### config.mk
export PLATFORM = ihp-sg13g2
export DESIGN_NAME = meter_display
export DESIGN_NICKNAME = d
export VERILOG_FILES = /design/src/rtl/meter_display.sv
export SDC_FILE = /design/constraint.sdc
export NUM_CORES = 1
export LEC_CHECK = 0
export BUFFER_PORTS_ARGS = -buffer_cell sg13g2_buf_2
export CAP_MARGIN = 20
export CELL_PAD_IN_SITES_DETAIL_PLACEMENT = 0
export CELL_PAD_IN_SITES_GLOBAL_PLACEMENT = 1
export CORE_MARGIN = 17
export CORE_UTILIZATION = 50
export CTS_CLUSTER_SIZE = 7
export DETAILED_ROUTE_END_ITERATION = 16
export HOLD_SLACK_MARGIN = 0.08
export PLACE_DENSITY_LB_ADDON = 0.1
export RECOVER_POWER = 100
export SETUP_SLACK_MARGIN = 0.4
export SLEW_MARGIN = 25
export SYNTH_ARGS = -nofsm -noshare
export SYNTH_HDL_FRONTEND = slang
export SYNTH_SLANG_ARGS = --single-unit
### constraint.sdc
create_clock -name clk -period 2.6 [get_ports clk]
set_clock_uncertainty 0.15 [all_clocks]
set_input_delay 0.26 -clock clk [delete_from_list [all_inputs] [get_ports clk]]
set_output_delay 0.26 -clock clk [all_outputs]
set_load 0.02 [all_outputs]
### src/rtl/meter_display.sv
`default_nettype none
// meter_display: sequential binary-to-BCD converter feeding a multiplexed
// 4-digit common-anode 7-segment display with expired/low-balance blinking.
module meter_display #(
  parameter int REFRESH_DIV = 100000,
  parameter int HALF_DIV    = 50000000
) (
  input  logic        clk,
  input  logic        rst_n,
  input  logic [13:0] count,
  output logic [3:0]  an,
  output logic [6:0]  seg,
  output logic [15:0] bcd,
  output logic        conv_done
);
  localparam int RW = $clog2(REFRESH_DIV);
  localparam int HW = $clog2(HALF_DIV);
  localparam logic [RW-1:0] REFRESH_MAX = RW'(REFRESH_DIV - 1);
  localparam logic [HW-1:0] HALF_MAX    = HW'(HALF_DIV - 1);
  localparam logic [13:0]   COUNT_MAX   = 14'd9999;

  typedef enum logic [1:0] {
    LOAD  = 2'd0,
    SHIFT = 2'd1,
    DONE  = 2'd2
  } state_t;

  state_t      state, state_next;
  logic [13:0] sample;
  logic [15:0] scratch;
  logic [15:0] adjusted;
  logic [29:0] shifted;
  logic [3:0]  shift_idx;

  logic [RW-1:0] refresh_cnt;
  logic [1:0]    digit_idx;
  logic [HW-1:0] half_cnt;
  logic [1:0]    phase;
  logic [3:0]    digit;
  logic [6:0]    seg_dec;
  logic          display_on;

  always_ff @(posedge clk) begin
    if (!rst_n) state <= LOAD;
    else        state <= state_next;
  end

  always_comb begin
    state_next = state;
    case (state)
      LOAD:    state_next = SHIFT;
      SHIFT:   if (shift_idx == 4'd13) state_next = DONE;
      DONE:    state_next = LOAD;
      default: state_next = LOAD;
    endcase
  end

  // Double-dabble: correct every nibble >= 5 before the shift so it carries as decimal.
  always_comb begin
    adjusted = scratch;
    for (int i = 0; i < 4; i++) begin
      if (scratch[4*i +: 4] >= 4'd5) adjusted[4*i +: 4] = scratch[4*i +: 4] + 4'd3;
    end
    shifted = {adjusted, sample} << 1;
  end

  always_ff @(posedge clk) begin
    if (!rst_n) begin
      sample    <= '0;
      scratch   <= '0;
      shift_idx <= '0;
      bcd       <= '0;
      conv_done <= 1'b0;
    end else begin
      conv_done <= 1'b0;
      case (state)
        LOAD: begin
          sample    <= (count > COUNT_MAX) ? COUNT_MAX : count;
          scratch   <= '0;
          shift_idx <= '0;
        end
        SHIFT: begin
          scratch   <= shifted[29:14];
          sample    <= shifted[13:0];
          shift_idx <= shift_idx + 4'd1;
        end
        DONE: begin
          bcd       <= scratch;
          conv_done <= 1'b1;
        end
        default: ;
      endcase
    end
  end

  always_comb begin
    case (digit_idx)
      2'd0:    digit = bcd[3:0];
      2'd1:    digit = bcd[7:4];
      2'd2:    digit = bcd[11:8];
      default: digit = bcd[15:12];
    endcase
    case (digit)
      4'd0:    seg_dec = 7'h40;
      4'd1:    seg_dec = 7'h79;
      4'd2:    seg_dec = 7'h24;
      4'd3:    seg_dec = 7'h30;
      4'd4:    seg_dec = 7'h19;
      4'd5:    seg_dec = 7'h12;
      4'd6:    seg_dec = 7'h02;
      4'd7:    seg_dec = 7'h78;
      4'd8:    seg_dec = 7'h00;
      4'd9:    seg_dec = 7'h10;
      default: seg_dec = 7'h7F;
    endcase
    // Expired blinks at 1 s, under 200 s at 2 s, otherwise steady.
    display_on = 1'b1;
    if (bcd == 16'h0000)     display_on = ~phase[0];
    else if (bcd < 16'h0200) display_on = ~phase[1];
  end

  always_ff @(posedge clk) begin
    if (!rst_n) begin
      refresh_cnt <= '0;
      digit_idx   <= '0;
      half_cnt    <= '0;
      phase       <= '0;
      an          <= 4'b1111;
      seg         <= 7'h7F;
    end else begin
      if (refresh_cnt == REFRESH_MAX) begin
        refresh_cnt <= '0;
        digit_idx   <= digit_idx + 2'd1;
      end else begin
        refresh_cnt <= refresh_cnt + 1'b1;
      end
      if (half_cnt == HALF_MAX) begin
        half_cnt <= '0;
        phase    <= phase + 2'd1;
      end else begin
        half_cnt <= half_cnt + 1'b1;
      end
      an  <= display_on ? ~(4'b0001 << digit_idx) : 4'b1111;
      seg <= display_on ? seg_dec : 7'h7F;
    end
  end
endmodule
`default_nettype wire

### ihp-sg13g2_excerpts/config.mk
# Excerpt of ihp-sg13g2/config.mk
# A value set with ?= is a default, which the design's own settings replace.
export DONT_USE_CELLS += \
sg13g2_lgcp_1 \
sg13g2_sighold \
sg13g2_slgcp_1 \
sg13g2_dfrbp_2
export MIN_ROUTING_LAYER    ?= Metal2
export MAX_ROUTING_LAYER    ?= Metal5
### ihp-sg13g2_excerpts/tech.lef
# Excerpt of ihp-sg13g2/lef/sg13g2_tech.lef
LAYER Metal1
  TYPE ROUTING ;
  DIRECTION HORIZONTAL ;
  PITCH 0.42 ;
  WIDTH 0.16 ;
END Metal1
LAYER Metal2
  TYPE ROUTING ;
  DIRECTION VERTICAL ;
  PITCH 0.48 ;
  WIDTH 0.20 ;
END Metal2
LAYER Metal3
  TYPE ROUTING ;
  DIRECTION HORIZONTAL ;
  PITCH 0.42 ;
  WIDTH 0.20 ;
END Metal3
LAYER Metal4
  TYPE ROUTING ;
  DIRECTION VERTICAL ;
  PITCH 0.48 ;
  WIDTH 0.20 ;
END Metal4
LAYER Metal5
  TYPE ROUTING ;
  DIRECTION HORIZONTAL ;
  PITCH 0.42 ;
  WIDTH 0.20 ;
END Metal5
# Excerpt of ihp-sg13g2/lef/sg13g2_stdcell.lef
SITE CoreSite
  CLASS CORE ;
  SIZE 0.48 BY 3.78 ;
END CoreSite
### ihp-sg13g2_excerpts/setRC.tcl
# Excerpt of ihp-sg13g2/setRC.tcl
# Resistance in kohm and capacitance in pF, per um of wire. Final timing uses extracted values instead.
set_layer_rc -layer Metal2 -resistance 2.53519E-03 -capacitance 1.69121E-04
set_layer_rc -layer Metal3 -resistance 1.54329E-03 -capacitance 1.82832E-04
set_layer_rc -layer Metal4 -resistance 6.31424E-04 -capacitance 1.66454E-04
set_layer_rc -layer Metal5 -resistance 6.84051E-04 -capacitance 8.57431E-05
set_wire_rc -signal -resistance 2.07259E-03 -capacitance 1.73072E-04
set_wire_rc -clock -resistance 2.48603E-03 -capacitance 1.44812E-04
### ihp-sg13g2_excerpts/cells.lib
/* Parts of the Liberty data used for synthesis and timing (excerpt, values as in the source). It
   holds, for a selection of cell families, the type with the most total area after synthesis of the
   first run. Some cells of the worst setup path after layout of the first run are included. Delay
   tables are given for some arcs of that path, cut to the rows and columns near its slews and
   loads. Everything else is left out. */
/* ihp-sg13g2/lib/sg13g2_stdcell_typ_1p20V_25C.lib */
library (sg13g2_stdcell_typ_1p20V_25C) {
  delay_model : table_lookup;
  capacitive_load_unit (1,pf);
  leakage_power_unit : "1pW";
  time_unit : "1ns";
  voltage_unit : "1V";
  input_threshold_pct_fall : 50;
  input_threshold_pct_rise : 50;
  nom_temperature : 25;
  nom_voltage : 1.2;
  output_threshold_pct_fall : 50;
  output_threshold_pct_rise : 50;
  slew_lower_threshold_pct_fall : 20;
  slew_lower_threshold_pct_rise : 20;
  slew_upper_threshold_pct_fall : 80;
  slew_upper_threshold_pct_rise : 80;
  operating_conditions (sg13g2_stdcell_typ_1p20V_25C) {
    process : 1;
    temperature : 25;
    voltage : 1.2;
  }
  lu_table_template (TIMING_DELAY_7x7ds1) {
    variable_1 : input_net_transition;
    variable_2 : total_output_net_capacitance;
  }
  cell (sg13g2_a21oi_1) {
    area : 9.072;
    pin (Y) {
      direction : "output";
      function : "!((A1*A2)+B1)";
      max_capacitance : 0.3;
      timing () {
        related_pin : "A2";
        timing_sense : negative_unate;
        timing_type : combinational;
        cell_rise (TIMING_DELAY_7x7ds1) {
          index_1 ("0.0186, 0.0966, 0.174");
          index_2 ("0.001, 0.0234");
          values ( \
            "0.0549455, 0.186451", \
            "0.0831245, 0.219637", \
            "0.100136, 0.247476" \
          );
        }
      }
    }
    pin (A1) {
      direction : "input";
      capacitance : 0.00301392;
    }
    pin (A2) {
      direction : "input";
      capacitance : 0.00304949;
    }
    pin (B1) {
      direction : "input";
      capacitance : 0.00287829;
    }
  }
  cell (sg13g2_buf_1) {
    area : 7.2576;
    pin (X) {
      direction : "output";
      function : "A";
      max_capacitance : 0.3;
      timing () {
        related_pin : "A";
        timing_sense : positive_unate;
        timing_type : combinational;
        cell_fall (TIMING_DELAY_7x7ds1) {
          index_1 ("0.0186, 0.0966");
          index_2 ("0.001, 0.0234");
          values ( \
            "0.0526983, 0.107891", \
            "0.0854813, 0.142136" \
          );
        }
      }
    }
    pin (A) {
      direction : "input";
      capacitance : 0.00226339;
    }
  }
  cell (sg13g2_dfrbpq_1) {
    area : 48.9888;
    cell_leakage_power : 510.516;
    pin (Q) {
      direction : "output";
      function : "IQ";
      max_capacitance : 0.3;
    }
    pin (CLK) {
      direction : "input";
      capacitance : 0.00276968;
    }
    pin (D) {
      direction : "input";
      capacitance : 0.00141962;
    }
    pin (RESET_B) {
      direction : "input";
      capacitance : 0.00508666;
    }
    ff (IQ,IQN) {
      clear : "RESET_B'";
      clocked_on : "CLK";
      next_state : "D";
    }
  }
  cell (sg13g2_dlygate4sd3_1) {
    area : 16.3296;
    pin (X) {
      direction : "output";
      function : "A";
      max_capacitance : 0.3;
      timing () {
        related_pin : "A";
        timing_sense : positive_unate;
        timing_type : combinational;
        cell_rise (TIMING_DELAY_7x7ds1) {
          index_1 ("0.0186, 0.0966");
          index_2 ("0.001, 0.0234, 0.039");
          values ( \
            "0.345051, 0.422955, 0.467798", \
            "0.385669, 0.463611, 0.508373" \
          );
        }
      }
    }
    pin (A) {
      direction : "input";
      capacitance : 0.00150175;
    }
  }
  cell (sg13g2_nor2_1) {
    area : 7.2576;
    cell_leakage_power : 82.9235;
    pin (Y) {
      direction : "output";
      function : "!(A+B)";
      max_capacitance : 0.3;
    }
    pin (A) {
      direction : "input";
      capacitance : 0.00304068;
    }
    pin (B) {
      direction : "input";
      capacitance : 0.00291906;
    }
  }
  cell (sg13g2_nor4_1) {
    area : 10.8864;
    pin (Y) {
      direction : "output";
      function : "!(A+B+C+D)";
      max_capacitance : 0.3;
      timing () {
        related_pin : "A";
        timing_sense : negative_unate;
        timing_type : combinational;
        cell_rise (TIMING_DELAY_7x7ds1) {
          index_1 ("0.0186, 0.0966, 0.174");
          index_2 ("0.001, 0.0234");
          values ( \
            "0.11587, 0.382602", \
            "0.141161, 0.408673", \
            "0.158012, 0.427982" \
          );
        }
      }
    }
    pin (A) {
      direction : "input";
      capacitance : 0.00298675;
    }
    pin (B) {
      direction : "input";
      capacitance : 0.003003;
    }
    pin (C) {
      direction : "input";
      capacitance : 0.00297233;
    }
    pin (D) {
      direction : "input";
      capacitance : 0.00283259;
    }
  }
  cell (sg13g2_o21ai_1) {
    area : 9.072;
    pin (Y) {
      direction : "output";
      function : "!((A1+A2)*B1)";
      max_capacitance : 0.3;
      timing () {
        related_pin : "A1";
        timing_sense : negative_unate;
        timing_type : combinational;
        cell_fall (TIMING_DELAY_7x7ds1) {
          index_1 ("0.0966, 0.174, 0.3294");
          index_2 ("0.001, 0.0234");
          values ( \
            "0.0732122, 0.176555", \
            "0.089886, 0.206298", \
            "0.11147, 0.254549" \
          );
        }
      }
    }
    pin (A1) {
      direction : "input";
      capacitance : 0.00337155;
    }
    pin (A2) {
      direction : "input";
      capacitance : 0.0033406;
    }
    pin (B1) {
      direction : "input";
      capacitance : 0.00320963;
    }
  }
  cell (sg13g2_xor2_1) {
    area : 14.5152;
    cell_leakage_power : 184.817;
    pin (X) {
      direction : "output";
      function : "(A^B)";
      max_capacitance : 0.3;
    }
    pin (A) {
      direction : "input";
      capacitance : 0.00574527;
    }
    pin (B) {
      direction : "input";
      capacitance : 0.00513561;
    }
  }
}
# Word-level counts from Yosys, hierarchy flattened
# Memory sizes are Yosys's and may differ from the RTL's. A register that Yosys moved wholly into a read port is not among the register bits.
# Cells that the tools add are included.
dict set report totals {
  regBits 104
  romBits 112
  inputBits 16
  wordCells 62
  memories 1
}
dict set report classes {
  n_addsub 9
  n_lt_le_gt_ge 6
  n_eq_ne 8
  n_shift 1
  mux 14
  bitwise 4
  n_reduce_logical 8
}
# memory depth word_bits rd rd_ports_with_merged_regs write_ports line
set mem_list {}
lappend mem_list {{(no name shown)} 16 7 1 1 0 103} ;# case (digit)
# cell count
set op_table {}
lappend op_table {{$pmux 16 s2} 1}
lappend op_table {{$pmux 14 s2} 1}
lappend op_table {{$add 26x1->26 const B} 1}
lappend op_table {{$eq 26x26->1 const B} 1}
lappend op_table {{$add 17x1->17 const B} 1}
lappend op_table {{$eq 17x17->1 const B} 1}
lappend op_table {{$ge 4x3->1 const B} 4}
lappend op_table {{$logic_not 16->1} 1}
lappend op_table {{$lt 16x10->1 const B} 1}
lappend op_table {{$gt 14x14->1 const B} 1}
lappend op_table {{$mux 14} 1}
lappend op_table {{$add 4x2->4 const B} 3}
lappend op_table {{$mux 4} 3}
lappend op_table {{$pmux 4 s3} 1}
lappend op_table {{$pmux 4 s2} 1}
lappend op_table {{$add 2x1->2 const B} 2}
lappend op_table {{$add 4x1->4 const B} 1}
lappend op_table {{$eq 2x1->1 const B} 2}
lappend op_table {{$eq 2x2->1 const B} 2}
lappend op_table {{$eq 4x4->1 const B} 1}
lappend op_table {{$logic_not 2->1} 2}
lappend op_table {{$not 4->4} 1}
lappend op_table {{$pmux 2 s2} 1}
lappend op_table {{$reduce_or 2->1} 2}
lappend op_table {{10 further kinds} 14}

# Depth between registers and ports, before layout
# Gate-level depths: netlist of the first run.
dict set report logic_depth {
  word_depth 5
  ltp_mapped 9
  mapped_depth_nobuf 5
}

# Worst setup path after synthesis of the first run
# OpenSTA, ideal clock, no wires.
dict set report synth_timing {
  path_kind {reg-to-reg}
  from {reg half_cnt[0]}
  to {reg phase[1]}
  setup_ns 0.124
  t_arrival_ns 1.110
  t_required_ns 2.326
  slack_ns 1.216
  path_stages_with_launch 9
  cell_sequence {dfrbpq_1 -> and4_1 -> buf_8 -> and4_1 -> buf_8 -> nand4_1 -> buf_4 -> or3_1 -> a21oi_2}
}
dict set report synth_via {
  elab_chain_len 1
}
# item line
set synth_rtl {}
lappend synth_rtl {{start, declared} 37} ;# logic [HW-1:0] half_cnt;
lappend synth_rtl {{start signal, assigned} 141} ;# half_cnt <= half_cnt + 1'b1;
lappend synth_rtl {{$eq 26x26->1} 137} ;# if (half_cnt == HALF_MAX) begin
lappend synth_rtl {{end signal, assigned} 139} ;# phase <= phase + 2'd1;
lappend synth_rtl {{end, declared} 38} ;# logic [1:0] phase;
# No other way between the ends.
# A chain may end at the register's enable or synchronous reset.

# Worst setup path in the final report of the first run
dict set report layout_timing {
  from {in count[5]}
  to {reg sample[5]}
}
dict set report layout_via {
  elab_chain_len 3
}
# item line
set layout_rtl {}
lappend layout_rtl {{start, declared} 10} ;# input logic [13:0] count,
lappend layout_rtl {{$gt 14x14->1} 78} ;# sample <= (count > COUNT_MAX) ? COUNT_MAX : count;
lappend layout_rtl {{$mux 14 *} 78}
lappend layout_rtl {{$pmux 14 s2 *} 76} ;# case (state)
lappend layout_rtl {{end signal, assigned} 78}
lappend layout_rtl {{end signal, assigned} 84} ;# sample <= shifted[13:0];
lappend layout_rtl {{end, declared} 29} ;# logic [13:0] sample;
# Every way passes the cells marked *; elsewhere a longest branch is shown, timed or not.

# Cells and area after synthesis of the first run, for the excerpt's cell types
# cell_type count total_area_um2
set synth_cells_by_type {}
lappend synth_cells_by_type {dfrbpq_1 111 5437.8}
lappend synth_cells_by_type {nor2_1 65 471.7}
lappend synth_cells_by_type {xor2_1 31 450.0}
lappend synth_cells_by_type {o21ai_1 31 281.2}
lappend synth_cells_by_type {buf_1 26 188.7}
lappend synth_cells_by_type {a21oi_1 20 181.4}
lappend synth_cells_by_type {nor4_1 4 43.5}
lappend synth_cells_by_type {{other types (29)} 288 3249.0}
lappend synth_cells_by_type {{all cells} 576 10303.4}

# Worst setup path after layout of the first run, arc by arc
# Extracted parasitics: loads include the wires, and delays are computed at the effective capacitance, not at the whole load.
dict set report layout_launch {
  path_kind {input-to-reg}
  port_arrival_ns 0.2600
}
# cell_type pins edges wire_delay_in_ns input_transition_ns load_cap_pF cell_delay_ns
set layout_path_arcs {}
lappend layout_path_arcs {dlygate4sd3_1 {A -> X} {fall -> fall} 0.0000 0.0001 0.0032 0.3564}
lappend layout_path_arcs {buf_1 {A -> X} {fall -> fall} 0.0000 0.0376 0.0094 0.0813}
lappend layout_path_arcs {nor4_1 {A -> Y} {fall -> rise} 0.0001 0.0381 0.0070 0.1935}
lappend layout_path_arcs {o21ai_1 {A1 -> Y} {rise -> fall} 0.0001 0.1718 0.0074 0.1224}
lappend layout_path_arcs {a21oi_1 {A2 -> Y} {fall -> rise} 0.0000 0.0759 0.0215 0.1992}
lappend layout_path_arcs {a22oi_1 {B2 -> Y} {rise -> fall} 0.0003 0.2032 0.0052 0.1036}
lappend layout_path_arcs {a21oi_1 {A2 -> Y} {fall -> rise} 0.0000 0.0892 0.0037 0.0970}
lappend layout_path_arcs {dlygate4sd3_1 {A -> X} {rise -> rise} 0.0000 0.0652 0.0024 0.3740}
dict set report layout_path_end {
  t_arrival_ns 1.7882
  t_required_ns 2.6322
  slack_ns 0.8440
}

==> results of run 1 <==
-- layout by cell type, fill, tap and decap left out, drive strengths merged --
cell type	instances
xnor2	17
and3	4
nand3b	5
nand3	31
and4	9
or3	2
tiehi	111
inv	24
xor2	31
mux4	4
nand2b	4
a21oi	22
a21o	7
nor4	5
a221oi	8
dfrbpq	111
or4	3
buf	92
a22oi	16
nand2	32
and2	24
or2	3
nor2b	9
nor3	13
dlygate4sd3	16
nand4	12
nor2	84
o21ai	31
mux2	18
-- power breakdown --
group | internal [mW] | switching (mW)
Combinational | 0.0417 | 0.0681
Clock | 0.922 | 0.461
Sequential | 2.33 | 0.0120
Total | 3.30 | 0.541
-- routing by layer --
layer,track usage [%],up-vias,wire length [um]
Metal3,10.9,35,6610
Metal2,17.1,1828,8420
Metal4,0,0,128
Metal5,0,-,0
Metal1,-,2281,-
-- logic make-up after synthesis --
family,after synthesis
other,1
xor gates and xnor gates,48
AOI/OAI and AO/OA,84
and+or+nand+nor,240
buffers and inverters,70
DFF,111
muxes,22
-- final timing paths --
| check | start | to | slack, ns | depth (start not counted) |
|---|---|---|---|---|
| worst max-delay path | count[5] | sample[5] | 0.84 | 8 |
| worst min-delay path | count[13] | sample[12] | 0.11 | 4 |
| worst max register to register | half_cnt[0] | half_cnt[20] | 0.89 | 6 |
| worst min register to register | sample[9] | sample[9] | 0.16 | 1 |
-- critical path, delay by kind of cell --
family | cells | cell delay [ns]
compound gates | 4 | 0.52
simple gates | 1 | 0.19
buf+inv | 3 | 0.81
-- flip-flops by register name (all words and copies together), names as in the netlist --
| name | cells |
|---|---|
| seg | 7 |
| sample | 14 |
| scratch | 16 |
| half_cnt | 26 |
| conv_done | 1 |
| state | 2 |
| phase | 2 |
| shift_idx | 4 |
| refresh_cnt | 17 |
| digit_idx | 2 |
| an | 4 |
| bcd | 16 |
-- metrics by stage --
| step | hold WS, ns | power (mW) | cell area (sq um) | setup slack, ns |
|---|---|---|---|---|
| floorplan | 0.127 | 2.43 | 11100 | 1.22 |
| global placement | 0.140 | 2.46 | 11200 | 0.905 |
| detailed placement | 0.151 | 2.46 | 11200 | 0.857 |
| CTS | 0.0966 | 3.88 | 12200 | 0.843 |
| global route | 0.128 | 3.94 | 12100 | 0.696 |
| finish | 0.109 | 3.84 | 12100 | 0.844 |
-- synthesized netlist by cell type (4+ instances only) --
cell type,n,share of area (%)
buf_8,7,1.6
nor3_1,13,1.1
nor2_1,65,4.6
a22oi_1,16,1.7
nand3b_1,5,0.62
nor4_1,4,0.42
buf_2,11,0.97
mux2_1,18,3.2
nand3_1,31,2.7
and2_1,24,2.1
a21oi_1,20,1.8
xor2_1,31,4.4
nor2b_1,8,0.70
dfrbpq_1,111,53
inv_1,23,1.2
buf_1,26,1.8
nor2_2,19,2.0
a221oi_1,8,1.1
nand2_1,31,2.2
o21ai_1,31,2.7
and3_1,4,0.49
mux4_1,4,1.5
xnor2_1,17,2.4
nand2b_1,4,0.35
and4_1,9,1.3
nand4_1,12,1.3
a21o_1,7,0.86
-- final cells by class --
type                            count  area (sq um)
Inverter                           23           125
Timing Repair Buffer               91           829
Clock inverter                      1          5.44
Clock buffer                       17           749
Multi-Input combinational cell    394          4190
Sequential cell                   111          5440
Fill cell                        1022          7870
Tie cell                          111           806
==> results.json, run 1 <==
{
  "initial_core_util_pct": 51.5,
  "max_freq_ghz": 0.569,
  "maxSlewHeadroom_pct": 88.9,
  "grt_pass1_wl_mm": 25.5,
  "crit_path_cell_trace": "dlygate4sd3_1, buf_1, nor4_1, o21ai_1, a21oi_1, a22oi_1, a21oi_1, dlygate4sd3_1",
  "clkTransAtPathRegs_ns": 0.03,
  "area_growth_pct": 17.8,
  "drtAntennaViolNets": 0,
  "utilization_pct": 60.7,
  "fin_crit_ns": 1.76,
  "p_per_area_nw_per_um2": 316,
  "crit_arrival_ns": 1.79,
  "netlist_area_sq_um": 10300,
  "finalNonFillerCells": 748,
  "drc": 0,
  "drt_iter0_drc": 180,
  "grt_max_degree": 17,
  "critPathMaxFanout": 5,
  "io_pins": 44,
  "clock_path_buffers": 2,
  "cp-end-kind": "flip-flop",
  "cts_buffers": 17,
  "synthCells": 576,
  "critPathLaunchType": "input port",
  "failed_checks": "max-fanout violations",
  "insertion_delay_ns": 0.30,
  "hpwl_mm": 11.4,
  "root_buffer": "buf_8",
  "grt_pass1_vias": 4339,
  "syn_area_per_cell_sq_um": 17.9,
  "taps": 0,
  "die_w_um": 178,
  "cts.sinks": 111,
  "vias_per_cell": 5.54,
  "drv_fanout": 1,
  "p_leak_nw": 556,
  "slew_viol_final": 0,
  "placed_cells": 714,
  "wire_per_inst_um": 20.3,
  "ys_seq_area_share_pct": 52.8,
  "rows": 37,
  "ir_drop_v": 0.00272,
  "track_usage_pct": 6.85,
  "crit_type": "in2reg",
  "ctsHoldBuffers": 16,
  "cts_tree": "done",
  "drive_above_1_share_pct": 5.48,
  "nets": 765,
  "finalCritPeriodShare_pct": 67.5,
  "synth-seq-cells": 111,
  "cpPeakStageDelay_ns": 0.37,
  "first_pass_iters": 4,
  "fp.dieArea_sq_um": 31500,
  "synthSimpleGateAreaFrac_pct": 21.3,
  "tightest_slew_ns": 0.280,
  "portBuffers": 43,
  "cp_slowest_cell": "dlygate4sd3_1",
  "synth-xor-area-share_pct": 6.76,
  "antenna_found_initial": 0,
  "ys_types": 36,
  "rsz0062_at_grt": "false",
  "via_count": 4144,
  "design.core.area_sq_um": 20000,
  "worst_ep_required_time_ns": 2.63,
  "cts.repair.resized": 0,
  "routed_wl_mm": 15.2,
  "cts_setup_buffers": 0,
  "synthMuxAreaShare_pct": 4.65,
  "yosysWarningCount": 1,
  "die_h_um": 178,
  "synthFlopType": "dfrbpq_1",
  "n_antenna_cell": 0,
  "grt-ovfl-total": 0,
  "synth-compound-area-share_pct": 8.45,
  "synth_comb_area_leader": "simple AND/OR/NAND/NOR gates",
  "setup_viol": 0,
  "hp-class": "in2reg",
  "status": "complete, but fails checks",
  "h-tree-depth": 4,
  "drv_cap": 0,
  "place.gp.congestion": 0.504,
  "finalSetupTns_ns": 0,
  "finalHoldViolCount": 0
}
(Power assumes the default switching activity.)
==> inputs of run 2 (changes only) <==
--- a/config.mk
+++ b/config.mk
@@ -10,7 +10,7 @@
 export CELL_PAD_IN_SITES_DETAIL_PLACEMENT = 0
 export CELL_PAD_IN_SITES_GLOBAL_PLACEMENT = 1
 export CORE_MARGIN = 17
-export CORE_UTILIZATION = 50
+export CORE_UTILIZATION = 44
 export CTS_CLUSTER_SIZE = 7
 export DETAILED_ROUTE_END_ITERATION = 16
 export HOLD_SLACK_MARGIN = 0.08
==> constraint.sdc (replaced) <==
create_clock -name clk -period 1.6 [get_ports clk]
set_clock_uncertainty 0.15 [all_clocks]
set_input_delay 0.16 -clock clk [delete_from_list [all_inputs] [get_ports clk]]
set_output_delay 0.16 -clock clk [all_outputs]
set_load 0.02 [all_outputs]
==> results.json, run 2 (same netlist as run 1, synthesis figures left out) <==
{
  "netSwitchingPower_uw": 945,
  "portBuffers": 43,
  "crit_arrival_ns": 1.44,
  "stdcell_area_sq_um": 13000,
  "design.core.area_sq_um": 22500,
  "drc": 0,
  "routed_wl_mm": 16.9,
  "setup_viol": 0,
  "clock_path_buffers": 2,
  "cp-end-kind": "flip-flop",
  "hp-class": "in2reg",
  "taps": 0,
  "utilization_pct": 57.8,
  "cts_buffers": 17,
  "rows": 39,
  "via_count": 4395,
  "hpwl_mm": 11.7,
  "reg.largest.list": "half_cnt x26, refresh_cnt x17",
  "fin_crit_ns": 1.42,
  "clkTransAtPathRegs_ns": 0.03,
  "failed_checks": "max-fanout violations",
  "crit_path_frequent_cell": "nand4_1",
  "first_pass_iters": 4,
  "area_growth_pct": 26.1,
  "cp_num_buf_inv": 2,
  "final_cell_mix": "120 x buf_1, 111 x tiehi, 93 x dfrbpq_1",
  "critPathLaunchType": "flip-flop",
  "io_pins": 44,
  "initial_core_util_pct": 45.8,
  "nets": 832,
  "wire_per_inst_um": 20.4,
  "crit_type": "reg2reg",
  "finalHoldViolCount": 0,
  "critPathMaxFanout": 4,
  "drtAntennaViolNets": 0,
  "grt_pass1_wl_mm": 27.2,
  "drt_iter0_drc": 194,
  "cts_tree": "done",
  "rsz0062_at_grt": "true",
  "die_w_um": 187,
  "layout_commonest_cell": "buf_1",
  "largest_reg_flops": 26,
  "drive_above_1_share_pct": 12.4,
  "setup_ws_ns": 0.181,
  "crit_path_cell_trace": "nand4_1, nor4_1, nand4_1, buf_2, buf_1, or3_1, a21oi_2",
  "hold_slack_ns": 0.0840,
  "nFillCells": 1210,
  "worst_ep_required_time_ns": 1.63,
  "n_antenna_cell": 0,
  "status": "complete, but fails checks",
  "finalCritPeriodShare_pct": 88.7,
  "grt_max_degree": 17,
  "insertion_delay_ns": 0.30,
  "antenna_found_initial": 0,
  "slew_viol_final": 0,
  "finalSetupTns_ns": 0,
  "tightest_slew_ns": 0.217,
  "place.gp.congestion": 0.497,
  "fp.dieArea_sq_um": 35000,
  "grt_pass1_vias": 4446,
  "place_area_sq_um": 11300,
  "drv_fanout": 1,
  "pre_cts_slack_ns": 0.0321,
  "ir_drop_v": 0.00924,
  "seqPwrFrac_pct": 59.3,
  "netSwitchingFraction_pct": 14.7,
  "track_usage_pct": 6.69,
  "path_delay_family": "simple AND/OR/NAND/NOR gates",
  "clkPwrFrac_pct": 37.4,
  "maxSlewHeadroom_pct": 91.4,
  "vias_per_cell": 5.30,
  "cpPeakStageDelay_ns": 0.23,
  "p_per_area_nw_per_um2": 494,
  "top_register": "half_cnt",
  "die_h_um": 187,
  "root_buffer": "buf_8",
  "p_comb_share_pct": 3.2,
  "p_leak_nw": 666,
  "internal-power_mw": 5.48,
  "h-tree-depth": 4,
  "cp_slowest_cell": "nor4_1",
  "max_freq_ghz": 0.705,
  "grt-ovfl-total": 0,
  "cts.sinks": 111,
  "drv_cap": 0
}
run 2: cell types whose count changed in the layout (fill, tap and decap cells not counted), moves of 4 or more:
cell      before  now
and4_1         9    4
dfrbpq_1     111   93
nand2_1       32   28
dfrbpq_2       0   18
nor2_1        75   67
buf_8          1   10
buf_2         13   26
buf_1         62  120
and4_2         0    5
nand2_2        0    4
nor2_2         9   17
run 2: worst reg2reg max path, stage by stage (launching register included):
cell and delay, ns:
dfrbpq_2 0.19, nand4_1 0.15, nor4_1 0.23, nand4_1 0.16, buf_2 0.11, buf_1 0.10, or3_1 0.15, a21oi_2 0.06
run 2: timing repair:
| item | 4_1_cts | 5_1_grt |
|---|---|---|
| hold endpoints to repair | 15 | 0 |
| setup buffers | 35 | 30 |
| resized for setup | 65 | 39 |
| pin swaps | 28 | 21 |
| hold buffers | 16 | 0 |
| endpoints found under the setup margin | 77 | 83 |
run 2: path summary, 6_finish.rpt:
kind,start,slack [ns],end,cells after the start
setup / recovery,half_cnt[12],0.18,phase[1],7
hold / removal,rst_n,0.08,half_cnt[23],4
setup reg to reg,half_cnt[12],0.18,phase[1],7
hold reg to reg,sample[13],0.15,sample[13],2
run 2: through the flow:
| stage | cells | power (mW) |
|---|---|---|
| global placement | 716 | 4.00 |
| CTS | 799 | 6.48 |
| finish | 829 | 6.42 |
| floorplan | 686 | 3.95 |
| detailed placement | 716 | 4.01 |
| global route | 829 | 6.61 |
run 2: power groups by stage:
stage / clock, mW / sequential [mW] / combinational [mW]
3_3_place_gp: 0 / 3.84 / 0.159
5_1_grt: 2.56 / 3.81 / 0.235
6_report: 2.40 / 3.81 / 0.208
3_5_place_dp: 0 / 3.85 / 0.161
2_1_floorplan: 0 / 3.84 / 0.110
4_1_cts: 2.46 / 3.81 / 0.212
run 2: final cells by class:
| class | instances | area [sq um] | share of cell area, % |
|---|---|---|---|
| clock buffer | 31 | 851 | 6.55 |
| inverter | 23 | 127 | 0.977 |
| timing repair buffer | 158 | 1490 | 11.5 |
| tie | 111 | 806 | 6.20 |
| clock inverter | 1 | 5.44 | 0.0419 |
| sequential | 111 | 5470 | 42.1 |
| multi-input combinational | 394 | 4250 | 32.7 |
run 2: layer usage:
| metal | global-route usage, % | up-vias | wire, um |
|---|---|---|---|
| Metal1 | - | 2434 | - |
| Metal3 | 10.4 | 47 | 7330 |
| Metal2 | 17.0 | 1914 | 9320 |
| Metal5 | 0 | - | 0 |
| Metal4 | 0.0385 | 0 | 228 |
==> inputs of run 3 (changes only) <==
--- a/config.mk
+++ b/config.mk
@@ -5,12 +5,13 @@
 export SDC_FILE = /design/constraint.sdc
 export NUM_CORES = 1
 export LEC_CHECK = 0
+export ABC_AREA = 1
 export BUFFER_PORTS_ARGS = -buffer_cell sg13g2_buf_2
 export CAP_MARGIN = 20
 export CELL_PAD_IN_SITES_DETAIL_PLACEMENT = 0
 export CELL_PAD_IN_SITES_GLOBAL_PLACEMENT = 1
 export CORE_MARGIN = 17
-export CORE_UTILIZATION = 44
+export CORE_UTILIZATION = 43
 export CTS_CLUSTER_SIZE = 7
 export DETAILED_ROUTE_END_ITERATION = 16
 export HOLD_SLACK_MARGIN = 0.08
==> results.json, run 3 <==
{
  "synth_area_leaders": "dfrbpq_1 57%, nor2_1 5.6%, nand2_1 5.3%",
  "internal-power_mw": 5.48,
  "reg.largest.list": "half_cnt x26, refresh_cnt x17",
  "fp.dieArea_sq_um": 33400,
  "initial_core_util_pct": 44.7,
  "finalCritPeriodShare_pct": 102,
  "hold_slack_ns": 0.113,
  "drive_above_1_share_pct": 20.4,
  "p_leak_nw": 565,
  "insertion_delay_ns": 0.30,
  "synthCells": 606,
  "portBuffers": 43,
  "drv_fanout": 1,
  "critPathLaunchType": "flip-flop",
  "worstHoldStart": "rst_n",
  "placed_cells": 780,
  "nets": 942,
  "clkTransAtPathRegs_ns": 0.03,
  "final_cell_mix": "151 x buf_1, 111 x tiehi, 101 x dfrbpq_1",
  "place.gp.congestion": 0.502,
  "synthFlopType": "dfrbpq_1",
  "seqPwrFrac_pct": 59.3,
  "cts_tree": "done",
  "hpwl_mm": 12.7,
  "synth-xor-area-share_pct": 0.153,
  "hp-class": "in2reg",
  "area_growth_pct": 41.4,
  "track_usage_pct": 7.81,
  "rsz0062_at_grt": "true",
  "cts.sinks": 111,
  "clkPwrFrac_pct": 37.1,
  "crit_type": "reg2reg",
  "grt_pass1_vias": 4958,
  "antenna_found_initial": 0,
  "synth_top_area_share_pct": 57.2,
  "synth-compound-area-share_pct": 12.4,
  "failed_checks": "max-fanout violations, negative setup slack",
  "root_buffer": "buf_8",
  "synth.most_common_cell": "dfrbpq_1",
  "finalHoldViolCount": 0,
  "ys_types": 26,
  "rows": 38,
  "max_freq_ghz": 0.613,
  "cts_buffers": 17,
  "drt_iter0_drc": 344,
  "power.total_mw": 6.42,
  "p_comb_share_pct": 3.7,
  "stdcell_area_sq_um": 13500,
  "clock_path_buffers": 2,
  "routed_wl_mm": 19.3,
  "drc": 0,
  "setup_viol": 5,
  "first_pass_iters": 4,
  "critPathMaxFanout": 3,
  "ir_drop_v": 0.00681,
  "fin_crit_ns": 1.63,
  "setup_ws_ns": -0.0319,
  "finalNonFillerCells": 938,
  "route.metal4.wl_um": 754,
  "synthTopCellsByCount": "111 x dfrbpq_1, 89 x inv_1, 74 x nor2_1",
  "via_count": 4929,
  "drtAntennaViolNets": 0,
  "grt_pass1_wl_mm": 30.6,
  "slew_viol_final": 0,
  "wl_metal2_mm": 11.6,
  "wire_per_inst_um": 20.6,
  "netSwitchingPower_uw": 945,
  "routed.top_layer": "Metal5",
  "n_antenna_cell": 0,
  "startpoint": "half_cnt[1]",
  "largest_reg_flops": 26,
  "io_pins": 44,
  "h-tree-depth": 4,
  "synth_top_area_cell": "dfrbpq_1",
  "synthMuxAreaShare_pct": 0,
  "r2r-start": "half_cnt[1]",
  "cp-end-kind": "flip-flop",
  "place_area_sq_um": 11000,
  "die_h_um": 183,
  "ys_seq_area_share_pct": 57.2,
  "worst_ep_required_time_ns": 1.62,
  "p_per_area_nw_per_um2": 477,
  "reg2reg_slack_ns": -0.03,
  "layout_commonest_cell": "buf_1",
  "netSwitchingFraction_pct": 14.7,
  "crit_arrival_ns": 1.65,
  "synthSimpleGateAreaFrac_pct": 23.5,
  "taps": 0,
  "pre_cts_slack_ns": 0.0239,
  "metal3WireLength_mm": 6.91,
  "status": "complete, but fails checks",
  "vias_per_cell": 5.25,
  "drv_cap": 0,
  "yosysWarningCount": 1,
  "die_w_um": 183,
  "synth-seq-cells": 111,
  "design.core.area_sq_um": 21300,
  "netlist_area_sq_um": 9510,
  "tightest_slew_ns": 0.267,
  "grt-ovfl-total": 0,
  "maxSlewHeadroom_pct": 89.3,
  "grt_max_degree": 17,
  "syn_area_per_cell_sq_um": 15.7,
  "synth_comb_area_leader": "simple AND/OR/NAND/NOR gates",
  "top_register": "half_cnt"
}
==> run 3: cell types whose count changed after synthesis, sizes merged, moves of 10 or more <==
| cell | delta |
|---|---|
| a21oi | +27 |
| o21ai | +13 |
| xor2 | -31 |
| mux2 | -18 |
| nand3 | +16 |
| nor3 | +26 |
| buf | -29 |
| and2 | -22 |
| inv | +67 |
| xnor2 | -16 |
| nor2 | -10 |
| nand2 | +39 |
==> run 3: kinds of logic (layout without fill, tap and decap cells) <==
group                  Yosys count  in the layout
AO/OA/AOI/OAI                  123            123
buffers and inverters          108            330
other                            1            111
XOR/XNOR                         1              1
flip-flops                     111            111
AND/OR/NAND/NOR                262            262
==> run 3: power by group through the flow <==
| stage | clock network [mW] | logic (mW) | registers (mW) |
|---|---|---|---|
| after floorplan | 0 | 0.111 | 3.84 |
| after global placement | 0 | 0.161 | 3.84 |
| after detailed placement | 0 | 0.164 | 3.84 |
| after CTS | 2.44 | 0.219 | 3.81 |
| after global routing | 2.55 | 0.262 | 3.81 |
| final | 2.38 | 0.235 | 3.81 |
==> run 3: area by class of cell <==
class	instances	area, sq um
inverter	90	552
tie	111	806
multi-input combinational	386	3850
fill	1111	7850
sequential	111	5460
clock buffer	30	844
timing repair buffer	209	1940
clock inverter	1	5.44
==> run 3: critical path: stages (launching register included) <==
cell and delay (ns):
dfrbpq_2 0.19, nand2_2 0.06, nor3_2 0.15, buf_2 0.13, buf_1 0.07, buf_1 0.06, buf_1 0.06, buf_1 0.06
buf_1 0.06, buf_1 0.06, buf_1 0.07, buf_1 0.07, buf_1 0.06, buf_1 0.06, buf_2 0.08, nor2_2 0.04
nor3_2 0.08
==> run 3: final timing paths <==
kind / end / cells after the start
hold / removal: state[1] / 4
hold reg to reg: half_cnt[21] / 2
setup reg to reg: half_cnt[4] / 16
setup / recovery: half_cnt[4] / 16
==> run 3: timing repair <==
item                       in CTS  in global routing
pin swaps                      34                 34
resized for setup              81                 91
setup endpoints to repair      67                101
hold buffers                   17                  0
setup buffers                  91                 19
hold endpoints to repair       22                  0
==> run 3: per-layer routing <==
layer	up-vias	global-route usage, %
Metal5	-	0
Metal4	2	0.161
Metal3	136	10.5
Metal2	2138	22.0
Metal1	2653	-
==> run 3: stage by stage <==
stage / utilization (%) / TNS [ns]
after floorplan: - / 0
after global placement: 51.4 / 0
after detailed placement: 51.4 / 0
after CTS: 61.5 / 0
after global routing: 63.1 / -2.38
final: 63.1 / -0.104
